The PDK used here is ASAP7 with modified .lib files: the timing, capacitance and power values were changed, while the .lef, .gds and wire RC files are unchanged. All results below are for the modified .lib, and differ from what the original PDK gives.

<file path="config.mk">
export PLATFORM = asap7
export DESIGN_NAME = dilithium_vy_sequencer
export DESIGN_NICKNAME = d
export VERILOG_FILES = /design/src/rtl/dilithium_vy_pkg.sv /design/src/rtl/vy_word_fifo.sv /design/src/rtl/dilithium_vy_sequencer.sv
export SDC_FILE = /design/constraint.sdc
export NUM_CORES = 1
export LEC_CHECK = 0
export BUFFER_PORTS_ARGS = -buffer_cell BUFx2_ASAP7_75t_R
export CAP_MARGIN = 25
export CORE_ASPECT_RATIO = 0.8
export CORE_MARGIN = 1.5
export CORE_UTILIZATION = 45
export CORNER = TC
export DETAILED_ROUTE_END_ITERATION = 6
export PLACE_DENSITY = 0.65
export SYNTH_ARGS = -nofsm -noshare
export SYNTH_HDL_FRONTEND = slang
export SYNTH_SLANG_ARGS = --single-unit
export TC_NLDM_LIB_FILES = /design/modified/asap7sc7p5t_AO_RVT_TT_nldm_211120.lib /design/modified/asap7sc7p5t_INVBUF_RVT_TT_nldm_220122.lib /design/modified/asap7sc7p5t_OA_RVT_TT_nldm_211120.lib /design/modified/asap7sc7p5t_SIMPLE_RVT_TT_nldm_211120.lib /design/modified/asap7sc7p5t_SEQ_RVT_TT_nldm_220123.lib
export TNS_END_PERCENT = 10
</file>
<file path="constraint.sdc">
# times in ps, capacitances in fF
create_clock -name clk -period 1040 [get_ports clk]
set_input_delay 208 -clock clk [delete_from_list [all_inputs] [get_ports clk]]
set_output_delay 208 -clock clk [all_outputs]
set_load 1 [all_outputs]
</file>
<file path="src/rtl/dilithium_vy_pkg.sv">
// dilithium_vy_pkg: shared types, constants and operand sizing for the verify sequencer
package dilithium_vy_pkg;

    typedef enum logic [2:0] {SEG_RHO, SEG_C, SEG_Z, SEG_T1, SEG_MLEN, SEG_MSG, SEG_H} seg_e;
    typedef enum logic [2:0] {ST_IDLE, ST_START, ST_STREAM, ST_RESULT, ST_DONE} state_e;

    localparam logic [1:0] MODE_VERIFY = 2'd1;

    // MLEN and MSG are sized at run time; they report one word here
    function automatic int unsigned seg_words(seg_e s, int unsigned lvl, int unsigned w);
        int unsigned bits;
        bits = (s == SEG_RHO || s == SEG_C) ? 256 :
               s == SEG_Z  ? (lvl == 2 ? 18432 : lvl == 3 ? 25600 : 35840) :
               s == SEG_T1 ? (lvl == 2 ? 10240 : lvl == 3 ? 15360 : 20480) :
               s == SEG_H  ? (lvl == 2 ? 672 : lvl == 3 ? 488 : 664) : w;
        return (bits + w - 1) / w;
    endfunction

endpackage

</file>
<file path="src/rtl/vy_word_fifo.sv">
// vy_word_fifo: 2-deep word FIFO between the operand fetch and the core input
module vy_word_fifo #(
    parameter int W = 64
) (
    input  logic         clk,
    input  logic         rst_n,
    input  logic         push_i,
    input  logic         pop_i,
    input  logic [W-1:0] data_i,
    output logic [W-1:0] data_o,
    output logic         empty_o,
    output logic         full_o
);

    logic [W-1:0] mem_q [2];
    logic         wp_q, rp_q;
    logic [1:0]   cnt_q;

    assign data_o  = mem_q[rp_q];
    assign empty_o = cnt_q == 2'd0;
    assign full_o  = cnt_q == 2'd2;

    always_ff @(posedge clk or negedge rst_n) begin
        if (!rst_n) begin
            mem_q[0] <= '0;
            mem_q[1] <= '0;
            wp_q     <= 1'b0;
            rp_q     <= 1'b0;
            cnt_q    <= 2'd0;
        end else begin
            if (push_i) mem_q[wp_q] <= data_i;
            wp_q  <= wp_q ^ push_i;
            rp_q  <= rp_q ^ pop_i;
            cnt_q <= cnt_q + {1'b0, push_i} - {1'b0, pop_i};
        end
    end

endmodule

</file>
<file path="src/rtl/dilithium_vy_sequencer.sv">
// dilithium_vy_sequencer: fetches verify operands from RAM, streams them to the core
// in rho,c,z,t1,mlen,msg,h order and collects the accept/reject result word.
module dilithium_vy_sequencer
    import dilithium_vy_pkg::*;
#(
    parameter int W         = 64,
    parameter int SEC_LEVEL = 2,
    parameter int ADDR_W    = 12,
    parameter int MLEN_W    = 16
) (
    input  logic              clk,
    input  logic              rst_n,
    input  logic              go,
    input  logic [ADDR_W-1:0] base_addr,
    input  logic [MLEN_W-1:0] msg_len,
    output logic              mem_rd_en,
    output logic [ADDR_W-1:0] mem_addr,
    input  logic [W-1:0]      mem_rd_data,
    output logic              core_start,
    output logic [1:0]        core_mode,
    output logic              core_valid_i,
    output logic [W-1:0]      core_data_i,
    input  logic              core_ready_i,
    input  logic              core_valid_o,
    input  logic [W-1:0]      core_data_o,
    output logic              core_ready_o,
    output logic              busy,
    output logic              done,
    output logic              accept
);

    localparam int CW = 32;
    localparam logic [CW-1:0] ONE       = CW'(1);
    localparam logic [CW-1:0] RHO_WORDS = CW'(seg_words(SEG_RHO, SEC_LEVEL, W));
    localparam logic [CW-1:0] FIX_WORDS = CW'(seg_words(SEG_RHO, SEC_LEVEL, W) + seg_words(SEG_C, SEC_LEVEL, W)
                                            + seg_words(SEG_Z, SEC_LEVEL, W) + seg_words(SEG_T1, SEC_LEVEL, W)
                                            + seg_words(SEG_H, SEC_LEVEL, W)) + ONE;

    state_e            state_q;
    seg_e              rd_seg_q, nxt_seg;
    logic [CW-1:0]     rd_left_q, out_left_q, msg_words_q, go_msg_words, next_len;
    logic [ADDR_W-1:0] rd_addr_q;
    logic [MLEN_W-1:0] msg_len_q;
    logic              fetch_done_q, rd_mem_q, rd_mlen_q;
    logic              fifo_full, fifo_empty, push, pop, issue;
    logic [W-1:0]      push_data;
    logic [2:0]        fill_nxt;

    assign core_mode    = MODE_VERIFY;
    assign core_valid_i = !fifo_empty;
    assign pop          = core_valid_i && core_ready_i;
    assign push         = rd_mem_q || rd_mlen_q;
    assign push_data    = rd_mlen_q ? W'(msg_len_q) : mem_rd_data;
    // occupancy after this cycle's arrival and pop; a new read may only claim a free slot
    assign fill_nxt     = {1'b0, fifo_full, !fifo_empty && !fifo_full} + {2'b0, push} - {2'b0, pop};
    assign issue        = state_q == ST_STREAM && !fetch_done_q && fill_nxt < 3'd2;
    assign mem_rd_en    = issue && rd_seg_q != SEG_MLEN;
    assign mem_addr     = rd_addr_q;
    assign nxt_seg      = seg_e'(rd_seg_q + 3'd1);
    assign next_len     = nxt_seg == SEG_MSG ? msg_words_q : nxt_seg == SEG_MLEN ? ONE :
                          CW'(seg_words(nxt_seg, SEC_LEVEL, W));
    assign go_msg_words = msg_len == '0 ? ONE : (CW'(msg_len) * 8 + CW'(W - 1)) / CW'(W);

    vy_word_fifo #(.W(W)) u_fifo (
        .clk     (clk),
        .rst_n   (rst_n),
        .push_i  (push),
        .pop_i   (pop),
        .data_i  (push_data),
        .data_o  (core_data_i),
        .empty_o (fifo_empty),
        .full_o  (fifo_full)
    );

    always_ff @(posedge clk or negedge rst_n) begin
        if (!rst_n) begin
            state_q      <= ST_IDLE;
            rd_seg_q     <= SEG_RHO;
            rd_left_q    <= '0;
            out_left_q   <= '0;
            msg_words_q  <= '0;
            rd_addr_q    <= '0;
            msg_len_q    <= '0;
            fetch_done_q <= 1'b0;
            rd_mem_q     <= 1'b0;
            rd_mlen_q    <= 1'b0;
            core_start   <= 1'b0;
            core_ready_o <= 1'b0;
            busy         <= 1'b0;
            done         <= 1'b0;
            accept       <= 1'b0;
        end else begin
            rd_mem_q  <= mem_rd_en;
            rd_mlen_q <= issue && rd_seg_q == SEG_MLEN;
            if (issue) begin
                if (rd_seg_q != SEG_MLEN) rd_addr_q <= rd_addr_q + ADDR_W'(1);
                if (rd_left_q == ONE) begin
                    fetch_done_q <= rd_seg_q == SEG_H;
                    rd_seg_q     <= nxt_seg;
                    rd_left_q    <= next_len;
                end else begin
                    rd_left_q <= rd_left_q - ONE;
                end
            end
            if (pop) out_left_q <= out_left_q - ONE;
            case (state_q)
                ST_IDLE: if (go) begin
                    msg_len_q    <= msg_len;
                    msg_words_q  <= go_msg_words;
                    rd_addr_q    <= base_addr;
                    rd_seg_q     <= SEG_RHO;
                    rd_left_q    <= RHO_WORDS;
                    out_left_q   <= FIX_WORDS + go_msg_words;
                    fetch_done_q <= 1'b0;
                    busy         <= 1'b1;
                    core_start   <= 1'b1;
                    accept       <= 1'b0;
                    state_q      <= ST_START;
                end
                ST_START: begin
                    core_start <= 1'b0;
                    state_q    <= ST_STREAM;
                end
                ST_STREAM: if (pop && out_left_q == ONE) begin
                    core_ready_o <= 1'b1;
                    state_q      <= ST_RESULT;
                end
                ST_RESULT: if (core_valid_o) begin
                    accept       <= core_data_o == '0;
                    core_ready_o <= 1'b0;
                    done         <= 1'b1;
                    busy         <= 1'b0;
                    state_q      <= ST_DONE;
                end
                ST_DONE: begin
                    done    <= 1'b0;
                    state_q <= ST_IDLE;
                end
                default: state_q <= ST_IDLE;
            endcase
        end
    end

endmodule

</file>
<file path="asap7_excerpts/config.mk">
# Excerpt of asap7/config.mk
# The design's config.mk overrides what is set with ?=.
export DONT_USE_CELLS          = *x1p*_ASAP7* *xp*_ASAP7*
export DONT_USE_CELLS          += SDF* ICG*
export IO_PLACER_H             ?= M4
export IO_PLACER_V             ?= M5
export PLACE_DENSITY ?= 0.60
export MIN_ROUTING_LAYER       ?= M2
export MIN_CLK_ROUTING_LAYER   ?= M4
export MAX_ROUTING_LAYER       ?= M7
</file>
<file path="asap7_excerpts/tech.lef">
# Excerpt of asap7/lef/asap7_tech_1x_201209.lef
LAYER M2
  TYPE ROUTING ;
  DIRECTION HORIZONTAL ;
  WIDTH 0.018 ;
  PITCH 0.045 0.036 ;
END M2
LAYER M3
  TYPE ROUTING ;
  DIRECTION VERTICAL ;
  PITCH 0.036 ;
  WIDTH 0.018 ;
END M3
LAYER M4
  TYPE ROUTING ;
  DIRECTION HORIZONTAL ;
  PITCH 0.048 ;
  WIDTH 0.024 ;
END M4
LAYER M5
  TYPE ROUTING ;
  DIRECTION VERTICAL ;
  PITCH 0.048 ;
  WIDTH 0.024 ;
END M5
LAYER M6
  TYPE ROUTING ;
  DIRECTION HORIZONTAL ;
  PITCH 0.064 ;
  WIDTH 0.032 ;
END M6
LAYER M7
  TYPE ROUTING ;
  DIRECTION VERTICAL ;
  PITCH 0.064 ;
  WIDTH 0.032 ;
  TYPE ROUTING ;
  DIRECTION VERTICAL ;
END M7
# Excerpt of asap7/lef/asap7sc7p5t_28_R_1x_220121a.lef
SITE asap7sc7p5t
  CLASS CORE ;
  SIZE 0.054 BY 0.270 ;
END asap7sc7p5t
</file>
<file path="asap7_excerpts/setRC.tcl">
# Excerpt of asap7/setRC.tcl
# Resistance in kohm and capacitance in fF, per um of wire. Final timing uses extracted values instead.
set_layer_rc -layer M2 -resistance 4.62311E-02 -capacitance 1.84542E-01
set_layer_rc -layer M3 -resistance 3.63251E-02 -capacitance 1.53955E-01
set_layer_rc -layer M4 -resistance 2.03083E-02 -capacitance 1.89434E-01
set_layer_rc -layer M5 -resistance 1.93005E-02 -capacitance 1.71593E-01
set_layer_rc -layer M6 -resistance 1.18619E-02 -capacitance 1.76146E-01
set_layer_rc -layer M7 -resistance 1.25311E-02 -capacitance 1.47030E-01
set_wire_rc -signal -resistance 3.23151E-02 -capacitance 1.73323E-01
set_wire_rc -clock -resistance 5.13971E-02 -capacitance 1.44549E-01
</file>
<file path="asap7_excerpts/modified/cells.lib">
/* Modified .lib (not the original ASAP7 values) */
/* Excerpt of the modified library that the flow read. It holds, for a selection of cell families,
   the type with the most total area after synthesis. It also covers part of the worst setup path
   after synthesis. Some of that path's arcs have their delay table, with only the index points near
   the path's slews and loads. Of an arc's conditions, only those that set its delay on the path are
   kept. The other tables are samples, cut to their first index points. All files have the units and
   conditions of the first. Other cells, attributes and tables are omitted. */
/* /design/modified/asap7sc7p5t_AO_RVT_TT_nldm_211120.lib (modified) */
library (asap7sc7p5t_AO_RVT_TT_nldm_211120) {
  delay_model : table_lookup;
  capacitive_load_unit (1,ff);
  leakage_power_unit : "1pW";
  time_unit : "1ps";
  voltage_unit : "1V";
  nom_voltage : 0.7;
  lu_table_template (delay_template_7x7_x1) {
    variable_1 : input_net_transition;
    variable_2 : total_output_net_capacitance;
  }
  power_lut_template (power_template_7x7_x1) {
    variable_1 : input_transition_time;
    variable_2 : total_output_net_capacitance;
  }
  cell (AO21x1_ASAP7_75t_R) {
    area : 0.08748;
    leakage_power () {
      value : 61.8798;
    }
    pin (Y) {
      direction : output;
      function : "(A1 * A2) + (B)";
      max_capacitance : 46.08;
      internal_power () {
        related_pin : "B";
        when : "(!A1 * !A2)";
        rise_power (power_template_7x7_x1) {
          index_1 ("5, 10");
          index_2 ("0.72, 1.44, 2.88");
          values ( \
            "0.0919755, 0.0956647, 0.098685", \
            "0.0881899, 0.0916707, 0.094802" \
          );
        }
      }
    }
    pin (A1) {
      direction : input;
      capacitance : 0.572706;
      rise_capacitance : 0.572706;
      fall_capacitance : 0.563903;
    }
    pin (A2) {
      direction : input;
      capacitance : 0.587121;
      rise_capacitance : 0.587121;
      fall_capacitance : 0.586698;
    }
    pin (B) {
      direction : input;
      capacitance : 0.587859;
      rise_capacitance : 0.581445;
      fall_capacitance : 0.587859;
    }
  }
  cell (AO221x1_ASAP7_75t_R) {
    area : 0.1458;
    pin (Y) {
      direction : output;
      function : "(A1 * A2) + (B1 * B2) + (C)";
      max_capacitance : 46.08;
      timing () {
        related_pin : "A2";
        timing_sense : positive_unate;
        timing_type : combinational;
        when : "(A1 * !B1 * !B2 * !C)";
        cell_rise (delay_template_7x7_x1) {
          index_1 ("40, 80, 160");
          index_2 ("0.72, 1.44, 2.88");
          values ( \
            "53.5061, 59.2837, 69.3953", \
            "64.8218, 70.7743, 81.0192", \
            "81.4876, 87.7526, 98.2614" \
          );
        }
      }
    }
    pin (A1) {
      direction : input;
      capacitance : 0.486067;
      rise_capacitance : 0.478869;
      fall_capacitance : 0.486067;
    }
    pin (A2) {
      direction : input;
      capacitance : 0.450734;
      rise_capacitance : 0.448454;
      fall_capacitance : 0.450734;
    }
    pin (B1) {
      direction : input;
      capacitance : 0.533371;
      rise_capacitance : 0.533174;
      fall_capacitance : 0.533371;
    }
    pin (B2) {
      direction : input;
      capacitance : 0.499503;
      rise_capacitance : 0.499503;
      fall_capacitance : 0.493787;
    }
    pin (C) {
      direction : input;
      capacitance : 0.496108;
      rise_capacitance : 0.48951;
      fall_capacitance : 0.496108;
    }
  }
}
/* /design/modified/asap7sc7p5t_INVBUF_RVT_TT_nldm_220122.lib (modified) */
library (asap7sc7p5t_INVBUF_RVT_TT_nldm_211120) {
  lu_table_template (delay_template_7x7_x1) {
    variable_1 : input_net_transition;
    variable_2 : total_output_net_capacitance;
  }
  cell (BUFx2_ASAP7_75t_R) {
    area : 0.0729;
    leakage_power () {
      value : 105.048;
    }
    pin (Y) {
      direction : output;
      function : "A";
      max_capacitance : 92.16;
      timing () {
        related_pin : "A";
        timing_sense : positive_unate;
        timing_type : combinational;
        cell_rise (delay_template_7x7_x1) {
          index_1 ("20, 40");
          index_2 ("2.88, 5.76, 11.52");
          values ( \
            "32.404, 40.0496, 54.6607", \
            "39.4208, 47.1461, 61.8197" \
          );
        }
      }
    }
    pin (A) {
      direction : input;
      capacitance : 0.571679;
      rise_capacitance : 0.571679;
      fall_capacitance : 0.571626;
    }
  }
  cell (BUFx6f_ASAP7_75t_R) {
    area : 0.1458;
    pin (Y) {
      direction : output;
      function : "A";
      max_capacitance : 184.32;
      timing () {
        related_pin : "A";
        timing_sense : positive_unate;
        timing_type : combinational;
        cell_rise (delay_template_7x7_x1) {
          index_1 ("5, 10");
          index_2 ("2.88, 5.76");
          values ( \
            "18.6549, 21.7302", \
            "20.8533, 23.9222" \
          );
        }
      }
    }
    pin (A) {
      direction : input;
      capacitance : 1.28707;
      rise_capacitance : 1.28581;
      fall_capacitance : 1.28707;
    }
  }
  cell (INVx1_ASAP7_75t_R) {
    area : 0.04374;
    leakage_power () {
      value : 28.1373;
    }
    pin (Y) {
      direction : output;
      function : "!A";
      max_capacitance : 46.08;
      timing () {
        related_pin : "A";
        timing_sense : negative_unate;
        timing_type : combinational;
        cell_rise (delay_template_7x7_x1) {
          index_1 ("5, 10");
          index_2 ("0.72, 1.44");
          values ( \
            "8.08137, 11.5143", \
            "10.1783, 13.5906" \
          );
        }
      }
    }
    pin (A) {
      direction : input;
      capacitance : 0.880298;
      rise_capacitance : 0.880298;
      fall_capacitance : 0.879899;
    }
  }
}
/* /design/modified/asap7sc7p5t_OA_RVT_TT_nldm_211120.lib (modified) */
library (asap7sc7p5t_OA_RVT_TT_nldm_211120) {
  lu_table_template (delay_template_7x7_x1) {
    variable_1 : input_net_transition;
    variable_2 : total_output_net_capacitance;
  }
  cell (OA21x2_ASAP7_75t_R) {
    area : 0.10206;
    leakage_power () {
      value : 167.153;
    }
    pin (Y) {
      direction : output;
      function : "(A1 * B) + (A2 * B)";
      max_capacitance : 92.16;
    }
    pin (A1) {
      direction : input;
      capacitance : 0.538043;
      rise_capacitance : 0.530731;
      fall_capacitance : 0.538043;
    }
    pin (A2) {
      direction : input;
      capacitance : 0.567344;
      rise_capacitance : 0.566406;
      fall_capacitance : 0.567344;
    }
    pin (B) {
      direction : input;
      capacitance : 0.555474;
      rise_capacitance : 0.555474;
      fall_capacitance : 0.548158;
    }
  }
  cell (OAI21x1_ASAP7_75t_R) {
    area : 0.11664;
    pin (Y) {
      direction : output;
      function : "(!A1 * !A2) + (!B)";
      max_capacitance : 46.08;
      timing () {
        related_pin : "A2";
        timing_sense : negative_unate;
        timing_type : combinational;
        cell_rise (delay_template_7x7_x1) {
          index_1 ("20, 40");
          index_2 ("2.88, 5.76");
          values ( \
            "27.6559, 41.2007", \
            "33.769, 47.6677" \
          );
        }
      }
    }
    pin (A1) {
      direction : input;
      capacitance : 1.07903;
      rise_capacitance : 1.07903;
      fall_capacitance : 1.06414;
    }
    pin (A2) {
      direction : input;
      capacitance : 0.923922;
      rise_capacitance : 0.923922;
      fall_capacitance : 0.923849;
    }
    pin (B) {
      direction : input;
      capacitance : 1.21317;
      rise_capacitance : 1.21109;
      fall_capacitance : 1.21317;
    }
  }
}
/* /design/modified/asap7sc7p5t_SIMPLE_RVT_TT_nldm_211120.lib (modified) */
library (asap7sc7p5t_SIMPLE_RVT_TT_nldm_211120) {
  lu_table_template (delay_template_7x7_x1) {
    variable_1 : input_net_transition;
    variable_2 : total_output_net_capacitance;
  }
  power_lut_template (power_template_7x7_x1) {
    variable_1 : input_transition_time;
    variable_2 : total_output_net_capacitance;
  }
  cell (AND3x1_ASAP7_75t_R) {
    area : 0.08748;
    leakage_power () {
      value : 48.3648;
    }
    pin (Y) {
      direction : output;
      function : "(A * B * C)";
      max_capacitance : 46.08;
      timing () {
        related_pin : "A";
        timing_sense : positive_unate;
        timing_type : combinational;
        cell_rise (delay_template_7x7_x1) {
          index_1 ("5, 10, 20");
          index_2 ("0.72, 1.44, 2.88");
          values ( \
            "26.5029, 31.0796, 38.9066", \
            "28.0708, 32.7047, 40.4418", \
            "31.5388, 36.0395, 43.8528" \
          );
        }
      }
      internal_power () {
        related_pin : "C";
        rise_power (power_template_7x7_x1) {
          index_1 ("5, 10, 20");
          index_2 ("0.72, 1.44");
          values ( \
            "0.0721123, 0.075258", \
            "0.069741, 0.0727425", \
            "0.066245, 0.0689683" \
          );
        }
      }
    }
    pin (A) {
      direction : input;
      capacitance : 0.790272;
      rise_capacitance : 0.789397;
      fall_capacitance : 0.790272;
    }
    pin (B) {
      direction : input;
      capacitance : 0.74104;
      rise_capacitance : 0.74104;
      fall_capacitance : 0.725075;
    }
    pin (C) {
      direction : input;
      capacitance : 0.740069;
      rise_capacitance : 0.740069;
      fall_capacitance : 0.722631;
    }
  }
  cell (NAND2x1_ASAP7_75t_R) {
    area : 0.08748;
    leakage_power () {
      value : 46.5301;
    }
    pin (Y) {
      direction : output;
      function : "(!A) + (!B)";
      max_capacitance : 46.08;
      timing () {
        related_pin : "B";
        timing_sense : negative_unate;
        timing_type : combinational;
        cell_fall (delay_template_7x7_x1) {
          index_1 ("5, 10, 20, 40");
          index_2 ("0.72, 1.44");
          values ( \
            "10.4357, 13.8556", \
            "13.03, 16.4392", \
            "16.3453, 20.9741", \
            "20.6459, 27.0387" \
          );
        }
      }
    }
    pin (A) {
      direction : input;
      capacitance : 1.17832;
      rise_capacitance : 1.17832;
      fall_capacitance : 1.13523;
    }
    pin (B) {
      direction : input;
      capacitance : 1.17849;
      rise_capacitance : 1.17672;
      fall_capacitance : 1.17849;
    }
  }
  cell (NOR2x1_ASAP7_75t_R) {
    area : 0.08748;
    leakage_power () {
      value : 40.2108;
    }
    pin (Y) {
      direction : output;
      function : "(!A * !B)";
      max_capacitance : 46.08;
      timing () {
        related_pin : "A";
        timing_sense : negative_unate;
        timing_type : combinational;
        cell_fall (delay_template_7x7_x1) {
          index_1 ("20, 40, 80");
          index_2 ("0.72, 1.44, 2.88");
          values ( \
            "15.7101, 18.8908, 24.4918", \
            "20.8256, 25.2884, 32.2747", \
            "28.1594, 33.8198, 43.4682" \
          );
        }
      }
    }
    pin (A) {
      direction : input;
      capacitance : 1.30177;
      rise_capacitance : 1.25287;
      fall_capacitance : 1.30177;
    }
    pin (B) {
      direction : input;
      capacitance : 1.32233;
      rise_capacitance : 1.32233;
      fall_capacitance : 1.31912;
    }
  }
  cell (OR3x1_ASAP7_75t_R) {
    area : 0.08748;
    leakage_power () {
      value : 48.4054;
    }
    pin (Y) {
      direction : output;
      function : "(A) + (B) + (C)";
      max_capacitance : 46.08;
      timing () {
        related_pin : "A";
        timing_sense : positive_unate;
        timing_type : combinational;
        cell_rise (delay_template_7x7_x1) {
          index_1 ("5, 10, 20");
          index_2 ("0.72, 1.44, 2.88");
          values ( \
            "15.0343, 18.4924, 25.0642", \
            "16.9279, 20.3794, 26.9616", \
            "20.1766, 23.6365, 30.2259" \
          );
        }
      }
    }
    pin (A) {
      direction : input;
      capacitance : 0.573764;
      rise_capacitance : 0.573764;
      fall_capacitance : 0.57173;
    }
    pin (B) {
      direction : input;
      capacitance : 0.53647;
      rise_capacitance : 0.525491;
      fall_capacitance : 0.53647;
    }
    pin (C) {
      direction : input;
      capacitance : 0.536748;
      rise_capacitance : 0.524744;
      fall_capacitance : 0.536748;
    }
  }
  cell (TIEHIx1_ASAP7_75t_R) {
    area : 0.04374;
    leakage_power () {
      value : 0.438416;
    }
    pin (H) {
      direction : output;
      function : "1";
    }
  }
  cell (XNOR2x2_ASAP7_75t_R) {
    area : 0.16038;
    leakage_power () {
      value : 175.037;
    }
    pin (Y) {
      direction : output;
      function : "(A * B) + (!A * !B)";
      max_capacitance : 92.16;
      timing () {
        related_pin : "A";
        timing_sense : positive_unate;
        timing_type : combinational;
        when : "B";
        cell_rise (delay_template_7x7_x1) {
          index_1 ("5, 10, 20");
          index_2 ("1.44, 2.88, 5.76");
          values ( \
            "36.1974, 42.3063, 52.7971", \
            "38.106, 44.214, 54.7069", \
            "41.8221, 47.9099, 58.3637" \
          );
        }
      }
    }
    pin (A) {
      direction : input;
      capacitance : 1.31308;
      rise_capacitance : 1.30733;
      fall_capacitance : 1.31308;
    }
    pin (B) {
      direction : input;
      capacitance : 1.26947;
      rise_capacitance : 1.26947;
      fall_capacitance : 1.12829;
    }
  }
}
/* /design/modified/asap7sc7p5t_SEQ_RVT_TT_nldm_220123.lib (modified) */
library (asap7sc7p5t_SEQ_RVT_TT_nldm_220123) {
  lu_table_template (delay_template_7x7) {
    variable_1 : input_net_transition;
    variable_2 : total_output_net_capacitance;
  }
  power_lut_template (passive_power_template_7x1) {
    variable_1 : input_transition_time;
  }
  cell (DFFASRHQNx1_ASAP7_75t_R) {
    area : 0.37908;
    leakage_power () {
      value : 279.898;
    }
    pin (QN) {
      direction : output;
      function : "IQN";
      max_capacitance : 46.08;
      timing () {
        related_pin : "CLK";
        timing_sense : non_unate;
        timing_type : rising_edge;
        cell_rise (delay_template_7x7) {
          index_1 ("5, 10, 20");
          index_2 ("0.72, 1.44");
          values ( \
            "96.9305, 106.733", \
            "100.19, 109.99", \
            "106.532, 116.364" \
          );
        }
      }
    }
    pin (CLK) {
      direction : input;
      capacitance : 0.59714;
      rise_capacitance : 0.59714;
      fall_capacitance : 0.594814;
      internal_power () {
        when : "(!D * !RESETN * !SETN * !QN)";
        rise_power (passive_power_template_7x1) {
          index_1 ("5, 10, 20");
          values ( \
            "0.317747, 0.314289, 0.308481" \
          );
        }
      }
    }
    pin (D) {
      direction : input;
      capacitance : 0.724566;
      rise_capacitance : 0.724566;
      fall_capacitance : 0.720794;
    }
    pin (RESETN) {
      direction : input;
      capacitance : 0.954329;
      rise_capacitance : 0.954329;
      fall_capacitance : 0.951148;
    }
    pin (SETN) {
      direction : input;
      capacitance : 1.39249;
      rise_capacitance : 1.38964;
      fall_capacitance : 1.39249;
    }
    ff (IQN,IQNN) {
      clear : "!SETN";
      clocked_on : "CLK";
      next_state : "!D";
      preset : "!RESETN";
    }
  }
}
</file>
The following results are with the modified .lib, not the original.
# [Yosys cells after proc, flatten, opt, wreduce, memory -nomap -nowiden]
# Cells that the tools add are included.
[word_totals] ff_bits=270 inputBits=161 out_inout_bits=85 word_cells=135
[classes] n_addsub=12 n_lt_le_gt_ge=4 eq_ne=19 muxes=48 bitwise_logic=4 n_reduce_logical=28
[ops] op="64-bit 2-to-1 mux" count=5
[ops] op="32-bit 2-to-1 mux" count=8
[ops] op="128-bit bitwise mux" count=1
[ops] op="64-bit demux with 1-bit select" count=1
[ops] op="32-bit by 1-bit equality test with 1-bit output (second input constant)" count=2
[ops] op="64-bit logical NOT" count=1
[ops] op="32-bit by 1-bit subtractor with 32-bit output (second input constant)" count=2
[ops] op="12-bit 2-to-1 mux" count=4
[ops] op="15-bit 2-to-1 mux" count=2
[ops] op="14-bit 2-to-1 mux" count=2
[ops] op="26-bit 2-to-1 mux" count=1
[ops] op="3-bit 2-to-1 mux" count=7
[ops] op="19-bit by 6-bit adder with 20-bit output (second input constant)" count=1
[ops] op="3-bit equality test (second input constant)" count=6
[ops] op="16-bit by 1-bit subtractor with 17-bit output (second input constant)" count=1
[ops] op="15-bit by 7-bit adder with 16-bit output (second input constant)" count=1
[ops] op="16-bit logical NOT" count=1
[ops] op="9-bit by 14-bit adder with 15-bit output (first input constant)" count=1
[ops] op="12-bit by 1-bit adder with 12-bit output (second input constant)" count=1
[ops] op="3-bit by 2-bit equality test with 1-bit output (second input constant)" count=4
[ops] op="3-bit one-hot mux with 4 select lines" count=1
[ops] op="1-bit 2-to-1 mux" count=10
[ops] op="10-bit 2-to-1 mux" count=1
[ops] op="1-bit one-hot mux with 2 select lines" count=5
[ops] op="23 further kinds" count=46

# [Logic depth before layout (Yosys ltp)]
[depth] depth_word=14 mapped_depth=9

# [By module]
# Synthesis repeated with hierarchy kept, for this count alone.
[unflattened] cells_unflattened=1450 area_unflattened_um2=209.019
[modules_own_cells] mod="dilithium_vy_sequencer" instances=1 cells_per_inst=801 area_per_inst_um2=112.864 seq_area_each_um2=45.490
[modules_own_cells] mod="vy_word_fifo" instances=1 cells_per_inst=649 area_per_inst_um2=96.155 seq_area_each_um2=50.039

# [Least setup slack after synthesis]
# No wires, ideal clock.
[synth_timing] kind="input port to output port" startpoint="in core_ready_i" endpoint="out mem_rd_en" arrival_ps=411.4 required_time_ps=832.0 setup_slack_ps=420.6 cell_stages=6 path_buffers=2 cell_sequence="BUFx6f NAND2x1 OAI21x1 AO221x1 BUFx2 NOR2x1"
[synth_between] elab_chain_cells=5
[synth_rtl] element="start, declared" line="dilithium_vy_sequencer.sv:23" text="input logic core_ready_i,"
[synth_rtl] element="1-bit logical AND" line="dilithium_vy_sequencer.sv:51" text="assign pop = core_valid_i && core_ready_i;"
[synth_rtl] element="3-bit by 1-bit subtractor with 3-bit output" line="dilithium_vy_sequencer.sv:55" text="assign fill_nxt = {1'b0, fifo_full, !fifo_empty && !fifo_full} + {2'b0, push} - {2'b0, pop};"
[synth_rtl] element="3-bit by 2-bit less-than comparator with 1-bit output" line="dilithium_vy_sequencer.sv:56" text="assign issue = state_q == ST_STREAM && !fetch_done_q && fill_nxt < 3'd2;"
[synth_rtl] element="1-bit logical AND" line="dilithium_vy_sequencer.sv:56"
[synth_rtl] element="1-bit logical AND" line="dilithium_vy_sequencer.sv:57" text="assign mem_rd_en = issue && rd_seg_q != SEG_MLEN;"
[synth_rtl] element="end, declared" line="dilithium_vy_sequencer.sv:16" text="output logic mem_rd_en,"
# Every way passes these cells.

# [Final worst setup path]
[layout_timing] startpoint="reg rd_mlen_q" endpoint="out mem_rd_en"
[layout_between] elab_chain_cells=6
[layout_rtl] element="start, declared" line="dilithium_vy_sequencer.sv:44" text="logic fetch_done_q, rd_mem_q, rd_mlen_q;"
[layout_rtl] element="start signal, assigned" line="dilithium_vy_sequencer.sv:86" text="rd_mlen_q <= 1'b0;"
[layout_rtl] element="start signal, assigned" line="dilithium_vy_sequencer.sv:94" text="rd_mlen_q <= issue && rd_seg_q == SEG_MLEN;"
[layout_rtl] element="1-bit logical OR" line="dilithium_vy_sequencer.sv:52" text="assign push = rd_mem_q || rd_mlen_q;"
[layout_rtl] element="2-bit by 1-bit adder with 3-bit output" line="dilithium_vy_sequencer.sv:55"
[layout_rtl] element="3-bit by 1-bit subtractor with 3-bit output" line="dilithium_vy_sequencer.sv:55"
[layout_rtl] element="3-bit by 2-bit less-than comparator with 1-bit output" line="dilithium_vy_sequencer.sv:56"
[layout_rtl] element="1-bit logical AND" line="dilithium_vy_sequencer.sv:56"
[layout_rtl] element="1-bit logical AND" line="dilithium_vy_sequencer.sv:57"
# Every way passes these cells.

# [Use of the excerpt's cells after synthesis]
[synth_cell_usage] cell="DFFASRHQNx1" count=252 total_area_um2=95.528
[synth_cell_usage] cell="AO21x1" count=164 total_area_um2=14.347
[synth_cell_usage] cell="AND3x1" count=154 total_area_um2=13.472
[synth_cell_usage] cell="OA21x2" count=130 total_area_um2=13.268
[synth_cell_usage] cell="NAND2x1" count=119 total_area_um2=10.410
[synth_cell_usage] cell="XNOR2x2" count=56 total_area_um2=8.981
[synth_cell_usage] cell="INVx1" count=151 total_area_um2=6.605
[synth_cell_usage] cell="BUFx2" count=84 total_area_um2=6.124
[synth_cell_usage] cell="NOR2x1" count=53 total_area_um2=4.636
[synth_cell_usage] cell="OR3x1" count=22 total_area_um2=1.925
[synth_cell_usage] cell="BUFx6f" count=4 total_area_um2=0.583
[synth_cell_usage] cell="OAI21x1" count=5 total_area_um2=0.583
[synth_cell_usage] cell="AO221x1" count=2 total_area_um2=0.292
[synth_cell_usage] cell="TIEHIx1" count=1 total_area_um2=0.044
[synth_cell_usage] cell="other types (31)" count=234 total_area_um2=26.769
[synth_cell_usage] cell="total" count=1431 total_area_um2=203.566

# [Slew, load and delay along the worst setup path after synthesis]
# No wires, ideal clock.
[synth_path_start] kind="input port to output port" input_arrival_ps=208.0
[synth_arcs] cell="BUFx6f" arc="A->Y" edge_in_out="rise->rise" input_transition_ps=0.0 load_fF=5.65 arc_delay_ps=19.4 out_arrival_ps=227.4
[synth_arcs] cell="NAND2x1" arc="B->Y" edge_in_out="rise->fall" input_transition_ps=16.0 load_fF=0.92 arc_delay_ps=16.2 out_arrival_ps=243.6
[synth_arcs] cell="OAI21x1" arc="A2->Y" edge_in_out="fall->rise" input_transition_ps=35.7 load_fF=3.27 arc_delay_ps=34.3 out_arrival_ps=277.9
[synth_arcs] cell="AO221x1" arc="A2->Y" edge_in_out="rise->rise" input_transition_ps=67.4 load_fF=0.57 arc_delay_ps=60.0 out_arrival_ps=338.0
[synth_arcs] cell="BUFx2" arc="A->Y" edge_in_out="rise->rise" input_transition_ps=22.2 load_fF=6.12 arc_delay_ps=41.7 out_arrival_ps=379.7
[synth_arcs] cell="NOR2x1" arc="A->Y" edge_in_out="rise->fall" input_transition_ps=38.8 load_fF=2.85 arc_delay_ps=31.7 out_arrival_ps=411.4
[synth_path_end] arrival_ps=411.4 required_time_ps=832.0 setup_slack_ps=420.6

The following results are with the modified .lib, not the original.
==> results_dict.tcl <==
set metrics [dict create \
    p_seq_share_pct 40.9 \
    viasPerCell 7.28 \
    portBuffers 243 \
    die_w_um 26.8 \
    multiInputGateArea_um2 93.8 \
    cts_root_buffer "BUFx8" \
    postSynthAreaPerCell_um2 0.142 \
    p_per_area_nw_per_um2 6820 \
    drv_slew 0 \
    nNetsFinal 2026 \
    cp_max_fo 71 \
    synth_warnings 1 \
    netlist_instances 1431 \
    dieArea_um2 590 \
    ios 246 \
    coreArea_um2 449 \
    dr_total_vias 14700 \
    cts_setup_buffers 0 \
    p_int_uw 977 \
    period_share_pct 80.6 \
    timing.slew.headroom_pct 5.52 \
    p_sw_uw 642 \
    combPwrFrac_pct 44.8 \
    cts_buffers 16 \
    hold_path_class "in2async" \
    grt_pass1_wl_um 6930 \
    r2r_setup_slack_ps 380 \
    tns_ps 0 \
    clk_latency_ps 115 \
    drc_errors 0 \
    finClkSkew_ps 11.7 \
    ys_seq_area_share_pct 46.9 \
    wl_um 4500 \
    grt_use_m2_pct 22.5 \
    diodes 0 \
    drv_cap 0 \
    drtIter0Drc 362 \
    status "completed" \
    global_route.usage.m3_pct 16.9 \
    fmax_mhz 1190 \
    hold_violations 0 \
    clk_path_buf_depth 3 \
    ys.flop_type "DFFASRHQNx1" \
    clock_sinks 252 \
    yosysMostFrequentCell "DFFASRHQNx1" \
    rsz0062_at_grt "no" \
    peakVddDrop_v 0.00194 \
    dpl.hpwl_um 3100 \
    setup_viol 0 \
    synth.largest_area_cell "DFFASRHQNx1" \
    synthTopCellsByArea "DFFASRHQNx1, AO21x1, AND3x1" \
    fillers 2302 \
    seq_area_um2 95.5 \
    critPathKind "reg2out" \
    yosysUniqueCellTypes 45 \
    cts_hold_buf 0 \
    swShare_pct 39.6 \
    firstDrtPassIters 4 \
    area_delta_synth_final_pct 16.7 \
    syn_area_um2 204 \
    clkTransAtPathRegs_ps 24 \
    ant_nets 0 \
    synth-seq-cells 252 \
    gp_congestion 0.579 \
    clkPwrFrac_pct 14.3 \
    worst_pin_slew_ps 302 \
    htree_levels 1 \
    cp.arrival_ps 630 \
    overflow 0 \
    end_kind "output pin" \
    setup.worst_path.start_class "flop" \
    m4_usage_pct 2.61 \
    drive_above_1_share_pct 30.5 \
    cts_tree "done" \
    synth_commonest_cells "DFFASRHQNx1, AO21x1, AND3x1" \
    post-route-min-period_ps 838 \
    grt.busiest_layer "M2" \
    post_drt_wl_per_cell_um 2.24 \
    required_ps 832 \
    initial_utilization_pct 45.3 \
    synth_top_area_share_pct 46.9 \
    async_flop_share_pct 100 \
    cts_resized 0 \
    holdWs_ps 61.3 \
    grt_start_max_net_pins 85 \
    grt_pass1_vias 13000 \
    power.leakage_nw 120 \
    rows 70 \
    fp.dieH_um 22.0 \
    grt_usage_pct 8.92 \
]
-- power by group through the flow --
| stage | registers, mW | logic [mW] | clock network, mW |
|---|---|---|---|
| floorplan | 0.652 | 0.599 | 0 |
| global placement | 0.671 | 0.720 | 0 |
| detailed placement | 0.672 | 0.725 | 0 |
| CTS | 0.662 | 0.728 | 0.235 |
| global route | 0.670 | 0.766 | 0.244 |
| finish | 0.662 | 0.725 | 0.232 |
-- final timing paths --
check                                        from                       endpoint  cells past startpoint
max                           rd_mlen_q$_DFF_PN0_                      mem_rd_en                      5
min                                         rst_n  u_fifo.mem_q[116]$_DFFE_PN0P_                      1
max in group asynchronous                   rst_n      msg_len_q[14]$_DFFE_PN0P_                      2
max reg2reg                   rd_mlen_q$_DFF_PN0_          rd_seg_q[0]$_DFF_PN0_                      7
min reg2reg                fetch_done_q$_DFF_PN0_         fetch_done_q$_DFF_PN0_                      1
min in group clk                     base_addr[7]          mem_addr[7]$_DFF_PN0_                      3
-- final cells by class --
| cell class | instances | area share (%) |
|---|---|---|
| flip-flops and latches | 252 | 40.2 |
| multi-input cells | 928 | 39.5 |
| repair buffers | 261 | 8.31 |
| tie cells | 254 | 4.68 |
| inverters | 152 | 2.80 |
| clock buffers | 24 | 2.67 |
| well taps | 140 | 1.72 |
| clock inverters | 3 | 0.141 |
-- cells in the final DEF (no fill, tap or decap), types with 5 or more instances in the layout --
cell type,netlist,final
AND2x2,60,60
AND4x1,28,28
AOI21x1,30,30
TIEHIx1,1,253
AND3x1,154,154
BUFx2,84,242
INVx1,151,151
OAI21x1,5,5
OR4x1,17,17
XNOR2x1,7,7
XOR2x2,11,11
BUFx3,9,12
OR3x1,22,22
NOR2x1,53,53
XNOR2x2,56,56
NAND2x1,119,119
AND5x1,22,22
OR5x1,10,10
BUFx6f,4,10
OA21x2,130,130
AO21x1,164,163
OA211x2,6,6
DFFASRHQNx1,252,252
BUFx16f,0,16
-- sequential cells by signal, indices dropped and copies added (netlist names), 2 cells and up --
name / flops
msg_words_q: 14
mem_addr: 12
rd_left_q: 32
u_fifo.cnt_q: 2
out_left_q: 32
rd_seg_q: 3
u_fifo.mem_q: 128
msg_len_q: 16
state_q: 3
-- critical path, stage by stage, from the launching register on --
cell and delay [ps]:
DFFASRHQNx1 119, BUFx6f 55, NAND2x2 99, AO221x1 133, NOR2x1 52, BUFx2 42
-- stage by stage --
stage | instances | util, % | setup slack (ps) | total power, mW | area (um2)
CTS | 2014 | 52.9 | 186 | 1.63 | 238
global placement | 1987 | 51.4 | 326 | 1.39 | 231
global route | 2014 | 52.9 | 180 | 1.68 | 238
finish | 2014 | 52.9 | 202 | 1.62 | 238
detailed placement | 1987 | 51.4 | 319 | 1.40 | 231
floorplan | 1683 | - | 421 | 1.25 | 215
-- layer usage --
layer,vias to the layer above,wire [um]
M7,-,0
M6,0,0
M5,0,180
M4,164,487
M3,879,2040
M2,8212,1790
M1,5405,-
-- logic make-up (layout without fill, tap and decap cells) --
kind of cell    count (synthesis)  count (layout)  synth area share (%)
simple gates                  503             503                  23.0
compound gates                351             351                  17.2
flops                         252             252                  46.9
other cells                     2             254                0.0430
xor+xnor                       74              74                  5.88
buf+inv                       249             440                  6.95
(Power assumes the default switching activity.)
